===== src/rtl/load_store_unit_pkg.sv =====
// Shared definitions for the load/store unit: funct3 size codes, FSM state
// encoding, default RAM word-address width and request legality helpers.
package load_store_unit_pkg;

    localparam int LSU_AWIDTH = 10;

    localparam logic [2:0] F3_B  = 3'b000;
    localparam logic [2:0] F3_H  = 3'b001;
    localparam logic [2:0] F3_W  = 3'b010;
    localparam logic [2:0] F3_BU = 3'b100;
    localparam logic [2:0] F3_HU = 3'b101;

    typedef enum logic [1:0] {
        ST_IDLE = 2'd0,
        ST_ACC0 = 2'd1,
        ST_ACC1 = 2'd2,
        ST_DATA = 2'd3
    } lsu_state_e;

    function automatic logic f3_legal(input logic we, input logic [2:0] f3);
        logic ok;
        if (we) ok = (f3 == F3_B) || (f3 == F3_H) || (f3 == F3_W);
        else    ok = (f3 == F3_B) || (f3 == F3_H) || (f3 == F3_W) ||
                     (f3 == F3_BU) || (f3 == F3_HU);
        return ok;
    endfunction

    // Offset not a multiple of the access size.
    function automatic logic is_misaligned(input logic [2:0] f3, input logic [1:0] off);
        logic mis;
        case (f3[1:0])
            2'b01:   mis = off[0];
            2'b10:   mis = (off != 2'b00);
            default: mis = 1'b0;
        endcase
        return mis;
    endfunction

endpackage


===== src/rtl/load_store_unit_lane_gen.sv =====
// Combinational lane/shift generator: byte enables, store-data shift and the
// word-spanning flag for either half of an access.
module lsu_lane_gen
    import load_store_unit_pkg::*;
(
    input  logic [2:0] funct3,
    input  logic [1:0] off,
    input  logic       half,
    output logic [3:0] be,
    output logic [5:0] shamt,
    output logic       spans
);

    logic [3:0] size_mask;
    logic [7:0] span_mask;
    logic       unused_sign;

    assign unused_sign = funct3[2];

    always_comb begin
        case (funct3[1:0])
            2'b00:   size_mask = 4'b0001;
            2'b01:   size_mask = 4'b0011;
            default: size_mask = 4'b1111;
        endcase
    end

    // Lanes of the first word sit in the low nibble, overflow into the next word in the high nibble.
    assign span_mask = {4'b0000, size_mask} << off;
    assign be        = half ? span_mask[7:4] : span_mask[3:0];
    assign shamt     = half ? (6'd32 - {1'b0, off, 3'b000}) : {1'b0, off, 3'b000};
    assign spans     = |span_mask[7:4];

endmodule


===== src/rtl/load_store_unit.sv =====
// Load/store unit: turns byte-addressed B/H/W requests into word RAM accesses.
// Build option MISALIGN_SPLIT_EN: word-spanning accesses become two RAM cycles.
module load_store_unit
    import load_store_unit_pkg::*;
#(
    parameter int AWIDTH = LSU_AWIDTH,
    parameter int DWIDTH = 32
) (
    input  logic              clk,
    input  logic              rst_n,
    input  logic              req_valid,
    output logic              req_ready,
    input  logic              req_we,
    input  logic [2:0]        req_funct3,
    input  logic [31:0]       req_addr,
    input  logic [DWIDTH-1:0] req_wdata,
    output logic              rsp_valid,
    output logic [DWIDTH-1:0] rsp_rdata,
    output logic              rsp_err,
    output logic [AWIDTH-1:0] mem_addr,
    output logic [3:0]        mem_be,
    output logic [DWIDTH-1:0] mem_wdata,
    input  logic [DWIDTH-1:0] mem_rdata
);

    function automatic logic [31:0] load_extend(input logic [2:0] f3, input logic [31:0] raw);
        logic [31:0] ext;
        case (f3[1:0])
            2'b00:   ext = {{24{raw[7] & ~f3[2]}}, raw[7:0]};
            2'b01:   ext = {{16{raw[15] & ~f3[2]}}, raw[15:0]};
            default: ext = raw;
        endcase
        return ext;
    endfunction

    lsu_state_e        state_q, state_d;
    logic              we_q, we_d;
    logic [2:0]        f3_q, f3_d;
    logic [1:0]        off_q, off_d;
    logic [DWIDTH-1:0] wdata_q, wdata_d;
    logic              err_q, err_d;
    logic              rsp_valid_q, rsp_valid_d;
    logic [DWIDTH-1:0] rsp_rdata_q, rsp_rdata_d;
    logic              rsp_err_q, rsp_err_d;
    logic [AWIDTH-1:0] mem_addr_q, mem_addr_d;
    logic [3:0]        mem_be_q, mem_be_d;
    logic [DWIDTH-1:0] mem_wdata_q, mem_wdata_d;

    logic              idle;
    logic [2:0]        lg_funct3;
    logic [1:0]        lg_off;
    logic [3:0]        lg_be;
    logic [5:0]        lg_shamt;
    logic              lg_spans;
    logic              req_err;
    logic [DWIDTH-1:0] load_raw;
    logic              unused_addr;

    assign unused_addr = ^req_addr[31:AWIDTH+2];

    // In IDLE the generator looks at the incoming request; otherwise at the latched one (second half).
    assign idle      = (state_q == ST_IDLE);
    assign lg_funct3 = idle ? req_funct3 : f3_q;
    assign lg_off    = idle ? req_addr[1:0] : off_q;

    lsu_lane_gen u_lane_gen (
        .funct3 (lg_funct3),
        .off    (lg_off),
        .half   (~idle),
        .be     (lg_be),
        .shamt  (lg_shamt),
        .spans  (lg_spans)
    );

`ifdef MISALIGN_SPLIT_EN
    logic [DWIDTH-1:0]   lo_q, lo_d;
    logic [2*DWIDTH-1:0] pair, pair_sh;

    always_ff @(posedge clk or negedge rst_n) begin
        if (!rst_n) lo_q <= '0;
        else        lo_q <= lo_d;
    end

    always_comb begin
        pair     = lg_spans ? {mem_rdata, lo_q} : {{DWIDTH{1'b0}}, mem_rdata};
        pair_sh  = pair >> {off_q, 3'b000};
        load_raw = pair_sh[DWIDTH-1:0];
    end

    assign req_err = ~f3_legal(req_we, req_funct3);
`else
    logic unused_spans;
    assign unused_spans = lg_spans;
    assign load_raw     = mem_rdata >> {off_q, 3'b000};
    assign req_err      = ~f3_legal(req_we, req_funct3) | is_misaligned(req_funct3, req_addr[1:0]);
`endif

    always_comb begin
        state_d     = state_q;
        we_d        = we_q;
        f3_d        = f3_q;
        off_d       = off_q;
        wdata_d     = wdata_q;
        err_d       = err_q;
        rsp_valid_d = 1'b0;
        rsp_rdata_d = '0;
        rsp_err_d   = 1'b0;
        mem_addr_d  = mem_addr_q;
        mem_be_d    = 4'b0000;
        mem_wdata_d = mem_wdata_q;
`ifdef MISALIGN_SPLIT_EN
        lo_d        = lo_q;
`endif
        case (state_q)
            ST_IDLE: begin
                if (req_valid) begin
                    we_d    = req_we;
                    f3_d    = req_funct3;
                    off_d   = req_addr[1:0];
                    wdata_d = req_wdata;
                    err_d   = req_err;
                    if (req_err) begin
                        state_d = ST_DATA;
                    end else begin
                        state_d     = ST_ACC0;
                        mem_addr_d  = req_addr[AWIDTH+1:2];
                        mem_be_d    = req_we ? lg_be : 4'b0000;
                        mem_wdata_d = req_wdata << lg_shamt;
                    end
                end
            end
            ST_ACC0: begin
`ifdef MISALIGN_SPLIT_EN
                if (lg_spans) begin
                    state_d     = ST_ACC1;
                    mem_addr_d  = mem_addr_q + 1'b1;
                    mem_be_d    = we_q ? lg_be : 4'b0000;
                    mem_wdata_d = wdata_q >> lg_shamt;
                end else begin
                    state_d = ST_DATA;
                end
`else
                state_d = ST_DATA;
`endif
            end
`ifdef MISALIGN_SPLIT_EN
            ST_ACC1: begin
                lo_d    = mem_rdata;
                state_d = ST_DATA;
            end
`endif
            ST_DATA: begin
                rsp_valid_d = 1'b1;
                rsp_err_d   = err_q;
                rsp_rdata_d = (err_q | we_q) ? '0 : load_extend(f3_q, load_raw);
                state_d     = ST_IDLE;
            end
            default: state_d = ST_IDLE;
        endcase
    end

    always_ff @(posedge clk or negedge rst_n) begin
        if (!rst_n) begin
            state_q     <= ST_IDLE;
            we_q        <= 1'b0;
            f3_q        <= 3'b000;
            off_q       <= 2'b00;
            wdata_q     <= '0;
            err_q       <= 1'b0;
            rsp_valid_q <= 1'b0;
            rsp_rdata_q <= '0;
            rsp_err_q   <= 1'b0;
            mem_addr_q  <= '0;
            mem_be_q    <= 4'b0000;
            mem_wdata_q <= '0;
        end else begin
            state_q     <= state_d;
            we_q        <= we_d;
            f3_q        <= f3_d;
            off_q       <= off_d;
            wdata_q     <= wdata_d;
            err_q       <= err_d;
            rsp_valid_q <= rsp_valid_d;
            rsp_rdata_q <= rsp_rdata_d;
            rsp_err_q   <= rsp_err_d;
            mem_addr_q  <= mem_addr_d;
            mem_be_q    <= mem_be_d;
            mem_wdata_q <= mem_wdata_d;
        end
    end

    assign req_ready = idle;
    assign rsp_valid = rsp_valid_q;
    assign rsp_rdata = rsp_rdata_q;
    assign rsp_err   = rsp_err_q;
    assign mem_addr  = mem_addr_q;
    assign mem_be    = mem_be_q;
    assign mem_wdata = mem_wdata_q;

endmodule

===== config.mk =====
export PLATFORM = asap7
export DESIGN_NAME = load_store_unit
export DESIGN_NICKNAME = d
export VERILOG_FILES = /design/src/rtl/load_store_unit_pkg.sv /design/src/rtl/load_store_unit_lane_gen.sv /design/src/rtl/load_store_unit.sv
export SDC_FILE = /design/constraint.sdc
export NUM_CORES = 1
export LEC_CHECK = 0
export BUFFER_PORTS_ARGS = -buffer_cell BUFx4_ASAP7_75t_R
export CORE_MARGIN = 1.5
export CORE_UTILIZATION = 50
export CORNER = TC
export CTS_CLUSTER_DIAMETER = 10
export DETAILED_ROUTE_END_ITERATION = 16
export GPL_TIMING_DRIVEN = 0
export PLACE_DENSITY = 0.76
export SYNTH_ARGS = -nofsm -noshare
export SYNTH_HDL_FRONTEND = slang
export SYNTH_HIERARCHICAL = 1
export SYNTH_MINIMUM_KEEP_SIZE = 0
export SYNTH_SLANG_ARGS = --single-unit

===== constraint.sdc =====
# times in ps, capacitances in fF
create_clock -name clk -period 730 [get_ports clk]
set_clock_uncertainty 15 [all_clocks]
set_input_delay 146 -clock clk [delete_from_list [all_inputs] [get_ports clk]]
set_output_delay 146 -clock clk [all_outputs]
set_load 1 [all_outputs]

Yosys cells after proc, flatten, opt, wreduce, memory -nomap -nowiden
Cells that the tools add are included.
- flip-flop bits (word level): 89
- output and inout bits: 81
- word-level logic and storage cells: 62
- add/sub/neg operators: 1
- equality and inequality tests: 11
- shift operators: 3
- muxes and demuxes: 18
- bitwise operators: 7
- reduce and logical (&&, ||, !) cells: 11
- operators by type and width (operator ; count):
    $mux W32 ; 2
    $pmux W32 S2 ; 1
    $shl A32 B6 Y32 ; 1
    $shr A32 B5 Y32 ; 1
    $mux W4 ; 4
    $eq A2 B1 Y1 const B ; 4
    $mux W2 ; 4
    $pmux W4 S2 ; 1
    $eq A3 B3 Y1 const B ; 2
    $logic_not A2 Y1 ; 3
    $mux W6 ; 1
    $sub A6 B5 Y6 const A ; 1
    $eq A2 B2 Y1 const B ; 2
    $logic_or A1 B1 Y1 ; 4
    $pmux W2 S2 ; 1
    $shl A4 B2 Y4 ; 1
    $eq A3 B1 Y1 const B ; 1
    $eq A3 B2 Y1 const B ; 1
    $logic_not A3 Y1 ; 1
    $mux W1 ; 3
    $not A1 Y1 ; 3
    $reduce_and A3 Y1 ; 1
    $and A1 B1 Y1 ; 2
    $ne A2 B2 Y1 const B ; 1
    4 further kinds ; 5

Longest topological paths before layout
Gate-level depths: netlist of the first run.
- depth after elaboration: 11
- mapped depth: 13

Modules after synthesis
The synthesis of the first run kept the hierarchy.
- by module, submodules not included (module ; times used ; cells an instance ; area each (um2)):
    load_store_unit ; 1 ; 725 ; 91.081
    lsu_lane_gen ; 1 ; 28 ; 2.610

Worst setup path after synthesis of the first run
OpenSTA, ideal clock, no wires.
- path type: input port to flip-flop
- start point: input req_addr[0]
- end point: register mem_wdata_q[28], in the netlist mem_wdata[28]
- arrival time: 423.1 ps
- required time: 686.5 ps
- slack: 263.4 ps
- stages: 11
- path through: AND3x1 AO21x1 BUFx6f NAND2x1 XNOR2x2 BUFx2 INVx1 AND2x2 AO32x1 AO221x1 OAI22x1
- elaborated cells between the ends (all ways): 9
- RTL lines (element ; RTL line ; source):
    start, declared ; load_store_unit.sv:15 ; input logic [31:0] req_addr,
    $mux W2 ; load_store_unit.sv:64 ; assign lg_off = idle ? req_addr[1:0] : off_q;
    named net lg_off[0] ; load_store_unit.sv:51 ; logic [1:0] lg_off;
    $sub A6 B5 Y6 ; load_store_unit_lane_gen.sv:31 ; assign shamt = half ? (6'd32 - {1'b0, off, 3'b000}) : {1'b0, off, 3'b000};
    $mux W6 ; load_store_unit_lane_gen.sv:31 ;
    named net lg_shamt[4] ; load_store_unit.sv:53 ; logic [5:0] lg_shamt;
    $shl A32 B6 Y32 ; load_store_unit.sv:128 ; mem_wdata_d = req_wdata << lg_shamt;
    end signal, assigned ; load_store_unit.sv:188 ; mem_wdata_q <= mem_wdata_d;
    end, declared ; load_store_unit.sv:47 ; logic [DWIDTH-1:0] mem_wdata_q, mem_wdata_d;
The timed path passes the listed nets, and every way through them passes these cells.
A chain may end at the register's enable or synchronous reset.

Worst setup path after layout of the first run
- start point: register off_q[0]
- end point: register mem_wdata_q[28], in the netlist mem_wdata[28]
- longest elaborated chain between the ends: 4
- ends and longest elaborated chain (element ; RTL line ; source):
    start, declared ; load_store_unit.sv:39 ; logic [1:0] off_q, off_d;
    start signal, assigned ; load_store_unit.sv:167 ; off_q <= 2'b00;
    start signal, assigned ; load_store_unit.sv:180 ; off_q <= off_d;
    $mux W2 ; load_store_unit.sv:64 ;
    named net lg_off[0] ; load_store_unit.sv:51 ;
    $sub A6 B5 Y6 ; load_store_unit_lane_gen.sv:31 ;
    $mux W6 ; load_store_unit_lane_gen.sv:31 ;
    named net lg_shamt[4] ; load_store_unit.sv:53 ;
    $shl A32 B6 Y32 ; load_store_unit.sv:128 ;
The timed path passes the listed nets, and every way through them passes these cells.

==> flow_summary_export.csv, run 1 <==
group,metric,value,unit
run_status,status,"finished, final reports clean",
cells_and_area,syn_to_final_growth,26.9,%
cells_and_area,finish.instance_area,119,um^2
cts,htreeDepth,3,
drt,drc,0,
setup_path,critical_path_class,"register to register",
drt,routedWlPerCell,2.09,um
grt,grt_max_degree,90,
cts,postCtsSetupBuffers,0,
pwr,finalPower,0.760,mW
cells_and_area,nets,1118,
cts,cts_tree,"done",
setup_path,crit_fanout,10,
cells_and_area,seqCellArea,33.7,um^2
setup_path,critPathCaptureType,"register",
placed_design,place_hpwl,1940,um
hold_path,hold_class,"register to register",
setup_path,cp.required,760,ps
placed_design,io_buffers,163,
placed_design,place_inst,1104,
hold_path,min_from,"mem_wdata[18]$_DFFE_PN0P_",
setup_path,critPathLaunchType,"register",
floorplanning,core.rowCount,50,
yosys,synth_area,93.5,um^2
sta,final_max_slew_viol_count,0,
floorplanning,die_h,16.7,um
setup_path,reg2reg_slack,226,ps
floorplanning,dieArea,278,um^2
cells_and_area,drive_gt1_share,44.6,%
floorplanning,coreArea,184,um^2
placed_design,place.gp.congestion,0.602,
sta,hold_viol,0,
floorplanning,ios,184,
sta,layout_min_cycle_time,504,ps
cts,cts_num_sinks,89,
grt,grt_pass1_vias,7047,
setup_path,reg2reg_to,"mem_wdata[28]$_DFFE_PN0P_",
cts,cts-root-buf,"BUFx4",
placed_design,place_area,117,um^2
grt,grt_pass1_wl,3610,um
sta,rsz0062_at_grt,"false",
cells_and_area,multi_input_area,48.4,um^2
sta,fin_crit_sh,69.1,%
job,maxCapViolCount,0,
pwr,power_density,6400,nW/um^2
setup_path,crit_arrival,535,ps
cts,clk_pin_slew,25,ps
pwr,vdd_drop_max,2.09,mV
cells_and_area,finalNonFillerCells,1119,
cts,cts.path.max_buffers,2,
floorplanning,floorplan.initialDensity,50.7,%
cts,clkLatencyLatePin,65,ps
yosys,syn_avg_cell_area,0.125,um^2
sta,setup_ws,226,ps
placed_design,dpl_worst_slack,215,ps
drt,routed_via_density,6.99,
floorplanning,dieWidth,16.7,um
sta,maxSlewHeadroom,30.6,%
hold_path,whs_path_depth,1,
drt,initialDrtViolationCount,253,
sta,fin_tns_setup,0,ps
sta,holdWs,40.8,ps
drt,final_antenna_net_count,0,
sta,setup_viol,0,
yosys,netlist_instances,751,
drt,vias,7827,
drt,dr.pass1.iters,4,
cts,cts_buffers,9,
setup_path,r2r-start,"off_q[0]$_DFFE_PN0P_",
pwr,p_leak,98.7,nW
hold_path,worstHoldEndpoint,"mem_wdata[18]$_DFFE_PN0P_",
yosys,synth.yosys.warnings,33,
cells_and_area,diodes,0,
drt,wirelength,2340,um
grt,grt-ovfl-total,0,
cts,hold_buffers,0,
cts,ctsResizeCount,0,
setup_path,ff2ff_path_depth,13,
grt,grt.total_usage,9.95,%
cells_and_area,final_core_util,64.3,%
cells_and_area,nFillCells,1080,
sta,clock.fmax,1980,MHz
sta,tightest_slew,222,ps
[critical path, stage by stage (launching register included)]
cell         delay [ps]
DFFASRHQNx1          78
INVx1                23
BUFx2                37
BUFx2                40
AO21x1               29
BUFx6f               23
NAND2x1               9
XNOR2x2              30
BUFx2                33
INVx1                40
AND2x2               38
AO32x1               33
AO221x1              35
OAI22x1              16
[power breakdown]
group / internal [mW] / switching (mW) / total [mW]
Combinational: 0.247 / 0.234 / 0.480
Sequential: 0.172 / 0.0224 / 0.194
Clock: 0.0373 / 0.0482 / 0.0855
Total: 0.456 / 0.304 / 0.760
[sequential cells by signal (all words and copies together) (netlist names), 2 cells and up]
name / count
off_q: 2
mem_be: 4
rsp_rdata: 32
state_q: 2
mem_addr: 10
f3_q: 3
mem_wdata: 32
[placed cells by master, fill, tap and decap left out, types with 5 or more instances in the layout]
master         n
OR3x1         38
AND2x2        63
INVx1        125
AO22x1        11
BUFx3         11
OR2x2         18
NOR2x1        12
OAI22x1       13
OAI21x1        8
BUFx6f         5
TIEHIx1       89
AO221x1       14
BUFx4        172
OA211x2       64
AND3x1        27
OA21x2        59
BUFx2         36
AO21x1        67
AOI21x1       15
DFFASRHQNx1   89
NAND2x1       43
[how the worst max path moves through the flow]
stage                     cells past startpoint                   endpoint                  from  slack, ps
after floorplan                              11  mem_wdata[28]$_DFFE_PN0P_           req_addr[0]        264
after CTS                                    13  mem_wdata[28]$_DFFE_PN0P_  off_q[0]$_DFFE_PN0P_        231
after global placement                       12  mem_wdata[28]$_DFFE_PN0P_           req_addr[0]        216
final                                        13  mem_wdata[28]$_DFFE_PN0P_  off_q[0]$_DFFE_PN0P_        226
after global routing                         13  mem_wdata[28]$_DFFE_PN0P_  off_q[0]$_DFFE_PN0P_        214
after detailed placement                     12  mem_wdata[28]$_DFFE_PN0P_           req_addr[0]        215
[layout make-up]
class	instances	area share, %
sequential	89	28.4
buffer	58	4.75
clock buffer	12	1.18
inverter	127	4.73
tap	100	2.46
clock inverter	3	0.233
timing repair buffer	163	14.0
tie	92	3.39
multi-input combinational	475	40.8
[metal layers]
| layer | GRT usage, % | vias up | wire length (um) |
|---|---|---|---|
| M7 | 0 | - | 0 |
| M6 | 0 | 0 | 0 |
| M5 | 3.55 | 0 | 116 |
| M4 | 2.44 | 107 | 236 |
| M3 | 19.9 | 547 | 1120 |
| M2 | 22.6 | 4186 | 869 |
| M1 | - | 2987 | - |
(Power assumes the default switching activity.)
==> run 2, diff against run 1 <==
==> constraint.sdc (replaced) <==
# times in ps, capacitances in fF
create_clock -name clk -period 465 [get_ports clk]
set_clock_uncertainty 15 [all_clocks]
set_input_delay 93 -clock clk [delete_from_list [all_inputs] [get_ports clk]]
set_output_delay 93 -clock clk [all_outputs]
set_load 1 [all_outputs]
==> run 2 against run 1 <==
Effect of this change:
- critical path depth fell by 1
- total power rose by 57%
- worst setup slack got worse by 210 ps
- combinational power rose by 58%
- global-route usage barely moved
- final area barely moved
- die area did not move
- sequential cell count did not move
- worst hold slack got worse by 5.7 ps
- largest power group unchanged
- highest routed layer unchanged
==> flow_summary_export.csv, run 2 (synthesis gave the netlist of run 1 again) <==
group,metric,value,unit
run_status,status,"finished, final reports clean",
sta,fin_tns_setup,0,ps
floorplanning,ios,184,
cts,cts-root-buf,"BUFx4",
setup_path,r2r-start,"off_q[1]$_DFFE_PN0P_",
setup_path,critPathLaunchType,"register",
cells_and_area,layout_commonest_cell,"BUFx4",
cells_and_area,seqCellArea,33.7,um^2
floorplanning,die_h,16.7,um
floorplanning,dieArea,278,um^2
floorplanning,floorplan.initialDensity,50.7,%
pwr,internal_power,0.717,mW
setup_path,reg2reg_to,"mem_wdata[28]$_DFFE_PN0P_",
cells_and_area,layout_common_cells,"BUFx4, INVx1, DFFASRHQNx1, TIEHIx1, AO21x1",
grt,grt_max_degree,90,
cells_and_area,nFillCells,1085,
job,maxCapViolCount,0,
sta,hold_viol,0,
grt,grt_pass1_vias,7053,
pwr,seqPwrFrac,25.4,%
placed_design,dpl_worst_slack,-33.8,ps
sta,clock.fmax,2220,MHz
hold_path,min_from,"req_we",
setup_path,worst_path_max_delay_cell,"DFFASRHQNx1",
setup_path,critPathCaptureType,"register",
floorplanning,coreArea,184,um^2
setup_path,cp.required,496,ps
grt,grt-ovfl-total,0,
sta,fin_crit_sh,97.0,%
hold_path,worstHoldEndpoint,"mem_be[2]$_DFF_PN0_",
sta,tightest_slew,224,ps
sta,layout_min_cycle_time,451,ps
pwr,p_leak,98.8,nW
grt,grt_pass1_wl,3610,um
setup_path,crit_fanout,10,
pwr,power_switching_share,40.1,%
cts,cts.path.max_buffers,2,
pwr,p_sw,0.479,mW
setup_path,critical_path_class,"register to register",
grt,grt.total_usage,9.95,%
drt,drc,0,
hold_path,hold_class,"input pin to register",
drt,wirelength,2330,um
sta,setup_ws,14.1,ps
sta,rsz0062_at_grt,"false",
hold_path,whs_path_depth,2,
sta,setup_viol,0,
sta,maxSlewHeadroom,29.8,%
cells_and_area,multi_input_area,48.5,um^2
cells_and_area,diodes,0,
placed_design,io_buffers,163,
floorplanning,dieWidth,16.7,um
pwr,clockPowerShare,11.2,%
floorplanning,core.rowCount,50,
placed_design,place.gp.congestion,0.602,
setup_path,crit_top_cell,"BUFx2",
setup_path,crit_arrival,482,ps
drt,dr.pass1.iters,4,
cts,cts_buffers,9,
drt,final_antenna_net_count,0,
drt,routedWlPerCell,2.09,um
cts,cts_tree,"done",
pwr,combPwrFrac,63.4,%
cells_and_area,drive_gt1_share,44.7,%
cells_and_area,final_core_util,64.4,%
setup_path,crit_path_cell_trace,"BUFx4f > INVx4 > BUFx2 > AO21x1 > BUFx6f > XNOR2x2 > BUFx2 > INVx2 > AND2x2 > AO32x1 > AO221x1 > OAI22x1",
cts,clkLatencyLatePin,65,ps
sta,final_max_slew_viol_count,0,
pwr,vdd_drop_max,3.42,mV
drt,routed_via_density,6.99,
cts,htreeDepth,3,
cts,clk_pin_slew,27,ps
cts,cts_num_sinks,89,
cells_and_area,syn_to_final_growth,27.0,%
placed_design,place_hpwl,1940,um
setup_path,reg2reg_slack,14,ps
cells_and_area,nets,1118,
setup_path,ff2ff_path_depth,12,
setup_path,crit_path_max_incr_delay,68,ps
drt,vias,7825,
pwr,power_density,10100,nW/um^2
drt,initialDrtViolationCount,233,
-- run 2: changes by cell type in the layout (fill, tap and decap cells not counted) --
cell and delta:
NAND2x2 +1, INVx2 +1, BUFx2 -1, INVx1 -1
BUFx3 +1, NAND2x1 -1
-- run 2: routing by layer --
metal  GRT usage (%)  vias to the layer above  part of all wire (%)  wire length (um)
M1                 -                     2987                     -                 -
M2              22.6                     4189                    37               864
M3              19.9                      537                    48              1110
M4              2.44                      112                    10               233
M5              3.55                        0                   5.3               124
M6                 0                        0                     0                 0
M7                 0                        -                     0                 0
-- run 2: stage by stage --
step | power [mW] | instance area, um^2 | hold slack, ps | instances
floorplan | 0.865 | 97.4 | 39.8 | 841
global placement | 1.05 | 117 | 41.3 | 1104
detailed placement | 1.06 | 117 | 41.9 | 1104
CTS | 1.19 | 119 | 33.1 | 1120
global route | 1.24 | 119 | 31.2 | 1119
finish | 1.20 | 119 | 35.1 | 1119
-- run 2: timing repair --
item / 4_1_cts / 5_1_grt
setup endpoints to repair: 11 / 1
pin swaps: 0 / 0
resized for setup: 1 / 1
hold buffers: 0 / 0
setup buffers: 1 / 0
cloned: 0 / 0
endpoints found under the hold margin: 0 / 0
-- run 2: worst max-delay path, delay by kind of cell (launching register included) --
kind / cells / cell delay, ps
xor gates and xnor gates: 1 / 29
DFF: 1 / 68
and+or+nand+nor: 1 / 33
AOI/OAI and AO/OA: 4 / 114
buffers and inverters: 6 / 164
-- run 2: power groups by stage --
stage               clock [mW]  combinational [mW]  sequential, mW
global placement             0               0.746           0.309
CTS                      0.136               0.754           0.304
floorplan                    0               0.560           0.306
detailed placement           0               0.748           0.311
global route             0.142               0.792           0.307
finish                   0.134               0.758           0.304
-- run 2: cell type report --
cell class / count / share of cell area [%]
plain buffers: 57 / 4.69
clock buffers: 12 / 1.18
clock inverters: 3 / 0.233
inverters: 127 / 4.74
multi-input cells: 475 / 40.8
flip-flops and latches: 89 / 28.4
well taps: 100 / 2.46
tie cells: 92 / 3.39
repair buffers: 164 / 14.1
-- run 2: worst max-delay path by stage --
| stage | start | endpoint | cells after the start |
|---|---|---|---|
| CTS | off_q[0]$_DFFE_PN0P_ | mem_wdata[28]$_DFFE_PN0P_ | 13 |
| detailed placement | off_q[0]$_DFFE_PN0P_ | mem_wdata[28]$_DFFE_PN0P_ | 13 |
| global route | off_q[1]$_DFFE_PN0P_ | mem_wdata[28]$_DFFE_PN0P_ | 12 |
| floorplan | off_q[0]$_DFFE_PN0P_ | mem_wdata[28]$_DFFE_PN0P_ | 13 |
| global placement | off_q[0]$_DFFE_PN0P_ | mem_wdata[28]$_DFFE_PN0P_ | 13 |
| finish | off_q[1]$_DFFE_PN0P_ | mem_wdata[28]$_DFFE_PN0P_ | 12 |
==> run 3, diff against run 2 <==
--- a/config.mk
+++ b/config.mk
@@ -12,6 +12,7 @@
 export CTS_CLUSTER_DIAMETER = 10
 export DETAILED_ROUTE_END_ITERATION = 16
 export GPL_TIMING_DRIVEN = 0
+export MAX_ROUTING_LAYER = M5
 export PLACE_DENSITY = 0.76
 export SYNTH_ARGS = -nofsm -noshare
 export SYNTH_HDL_FRONTEND = slang
==> run 3 against run 2 <==
Effect of this change:
- total power hardly changed
- utilization unchanged
- largest cell class unchanged
- final cell count unchanged
- clock-buffer cell count unchanged
- sequential power hardly changed
- combinational power is essentially flat
- largest power group unchanged
- critical path type unchanged
==> flow_summary_export.csv, run 3 (synthesis gave the netlist of run 1 again) <==
group,metric,value,unit
drt,wirelength,2340,um
hold_path,whs_path_depth,2,
floorplanning,floorplan.initialDensity,50.7,%
drt,wl_m4,208,um
drt,initialDrtViolationCount,269,
cells_and_area,multi_input_area,48.5,um^2
floorplanning,dieArea,278,um^2
pwr,power_density,10100,nW/um^2
drt,wl_m3,1100,um
sta,setup_viol,0,
cells_and_area,nFillCells,1085,
hold_path,min_from,"req_we",
cts,clk_pin_slew,26,ps
cts,htreeDepth,3,
setup_path,critPathCaptureType,"register",
pwr,p_leak,98.8,nW
setup_path,crit_arrival,482,ps
setup_path,reg2reg_to,"mem_wdata[28]$_DFFE_PN0P_",
placed_design,place.gp.congestion,0.662,
sta,layout_min_cycle_time,451,ps
cts,cts_buffers,9,
run_status,status,"finished, final reports clean",
sta,rsz0062_at_grt,"false",
cells_and_area,drive_gt1_share,44.7,%
drt,dr.pass1.iters,4,
cells_and_area,finalNonFillerCells,1119,
cts,hold_buffers,0,
cells_and_area,seqCellArea,33.7,um^2
placed_design,place_hpwl,1940,um
cts,cts_num_sinks,89,
cells_and_area,layout_common_cells,"BUFx4, INVx1, DFFASRHQNx1, TIEHIx1, AO21x1",
drt,routedLengthm2,899,um
placed_design,io_buffers,163,
pwr,internal_power,0.717,mW
floorplanning,coreArea,184,um^2
drt,routed_via_density,6.96,
pwr,seqPwrFrac,25.4,%
sta,setup_ws,13.8,ps
sta,hold_viol,0,
setup_path,r2r-start,"off_q[1]$_DFFE_PN0P_",
sta,maxSlewHeadroom,29.4,%
grt,grt_pass1_wl,3600,um
drt,drc,0,
cells_and_area,diodes,0,
sta,final_max_slew_viol_count,0,
cells_and_area,finish.instance_area,119,um^2
grt,grt-ovfl-total,0,
setup_path,crit_fanout,10,
sta,fin_crit_sh,97.0,%
drt,vias,7783,
cells_and_area,layout_commonest_cell,"BUFx4",
pwr,combPwrFrac,63.4,%
pwr,clockPowerShare,11.2,%
pwr,p_sw,0.479,mW
setup_path,critPathLaunchType,"register",
hold_path,hold_class,"input pin to register",
drt,routedWlPerCell,2.09,um
sta,clock.fmax,2220,MHz
drt,final_antenna_net_count,0,
setup_path,cp.required,496,ps
cells_and_area,nets,1118,
placed_design,dpl_worst_slack,-33.9,ps
floorplanning,ios,184,
pwr,power_switching_share,40.1,%
pwr,vdd_drop_max,3.41,mV
setup_path,reg2reg_slack,14,ps
sta,tightest_slew,226,ps
placed_design,place_area,117,um^2
placed_design,place_inst,1104,
cts,clkLatencyLatePin,65,ps
grt,grt_max_degree,90,
job,maxCapViolCount,0,
floorplanning,core.rowCount,50,
setup_path,ff2ff_path_depth,12,
cts,cts_tree,"done",
floorplanning,dieWidth,16.7,um
floorplanning,die_h,16.7,um
setup_path,critical_path_class,"register to register",
cts,cts.path.max_buffers,2,
grt,grt.total_usage,13.0,%
hold_path,worstHoldEndpoint,"mem_be[2]$_DFF_PN0_",
cts,cts-root-buf,"BUFx4",
cells_and_area,syn_to_final_growth,27.0,%
grt,grt_pass1_vias,7056,
## run 3: stage by stage
| step | power [mW] | hold WS, ps | util, % | TNS (ps) |
|---|---|---|---|---|
| 2_1_floorplan | 0.865 | 39.8 | - | 0 |
| 3_3_place_gp | 1.05 | 41.3 | 63.4 | -57.1 |
| 3_5_place_dp | 1.06 | 41.9 | 63.4 | -72.2 |
| 4_1_cts | 1.19 | 33.0 | 64.4 | 0 |
| 5_1_grt | 1.24 | 30.5 | 64.4 | 0 |
| 6_report | 1.20 | 35.6 | 64.4 | 0 |
## run 3: metal layers
| layer | global-route usage, % | part of all wire, % | up-vias |
|---|---|---|---|
| M1 | - | - | 2987 |
| M2 | 23.1 | 38 | 4173 |
| M3 | 19.7 | 47 | 505 |
| M4 | 2.02 | 8.9 | 118 |
| M5 | 3.74 | 5.5 | 0 |
| M6 | - | 0 | 0 |
| M7 | - | 0 | - |
## run 3: critical path, cell delays in order (launching register included)
cell and delay (ps):
DFFASRHQNx1 67, BUFx4f 30, INVx4 15, BUFx2 34
AO21x1 31, BUFx6f 22, XNOR2x2 29, BUFx2 34
INVx2 28, AND2x2 33, AO32x1 32, AO221x1 34
OAI22x1 16
## run 3: worst max path at each step
stage	start	endpoint	slack [ps]	depth (start not counted)
after detailed placement	off_q[0]$_DFFE_PN0P_	mem_wdata[28]$_DFFE_PN0P_	-34	13
after CTS	off_q[0]$_DFFE_PN0P_	mem_wdata[28]$_DFFE_PN0P_	3	13
after floorplan	off_q[0]$_DFFE_PN0P_	mem_wdata[28]$_DFFE_PN0P_	6	13
after global placement	off_q[0]$_DFFE_PN0P_	mem_wdata[28]$_DFFE_PN0P_	-32	13
after global routing	off_q[1]$_DFFE_PN0P_	mem_wdata[28]$_DFFE_PN0P_	3	12
final	off_q[1]$_DFFE_PN0P_	mem_wdata[28]$_DFFE_PN0P_	14	12
## run 3: area by class of cell
class / instances / area share [%]
clock inverter: 3 / 0.233
timing repair buffer: 164 / 14.1
multi-input combinational: 475 / 40.8
tie: 92 / 3.39
inverter: 127 / 4.74
clock buffer: 12 / 1.18
tap: 100 / 2.46
sequential: 89 / 28.4
buffer: 57 / 4.69
## run 3: what timing repair did
action	CTS	global route
hold endpoints to repair	0	0
setup buffers	1	0
endpoints found under the setup margin	11	3
gates cloned	0	0
resized for setup	1	1
## run 3: power groups by stage
stage               sequential, mW  combinational (mW)  clock, mW
floorplan                    0.306               0.560          0
CTS                          0.304               0.754      0.136
finish                       0.304               0.758      0.134
global route                 0.307               0.792      0.142
detailed placement           0.311               0.748          0
global placement             0.309               0.746          0
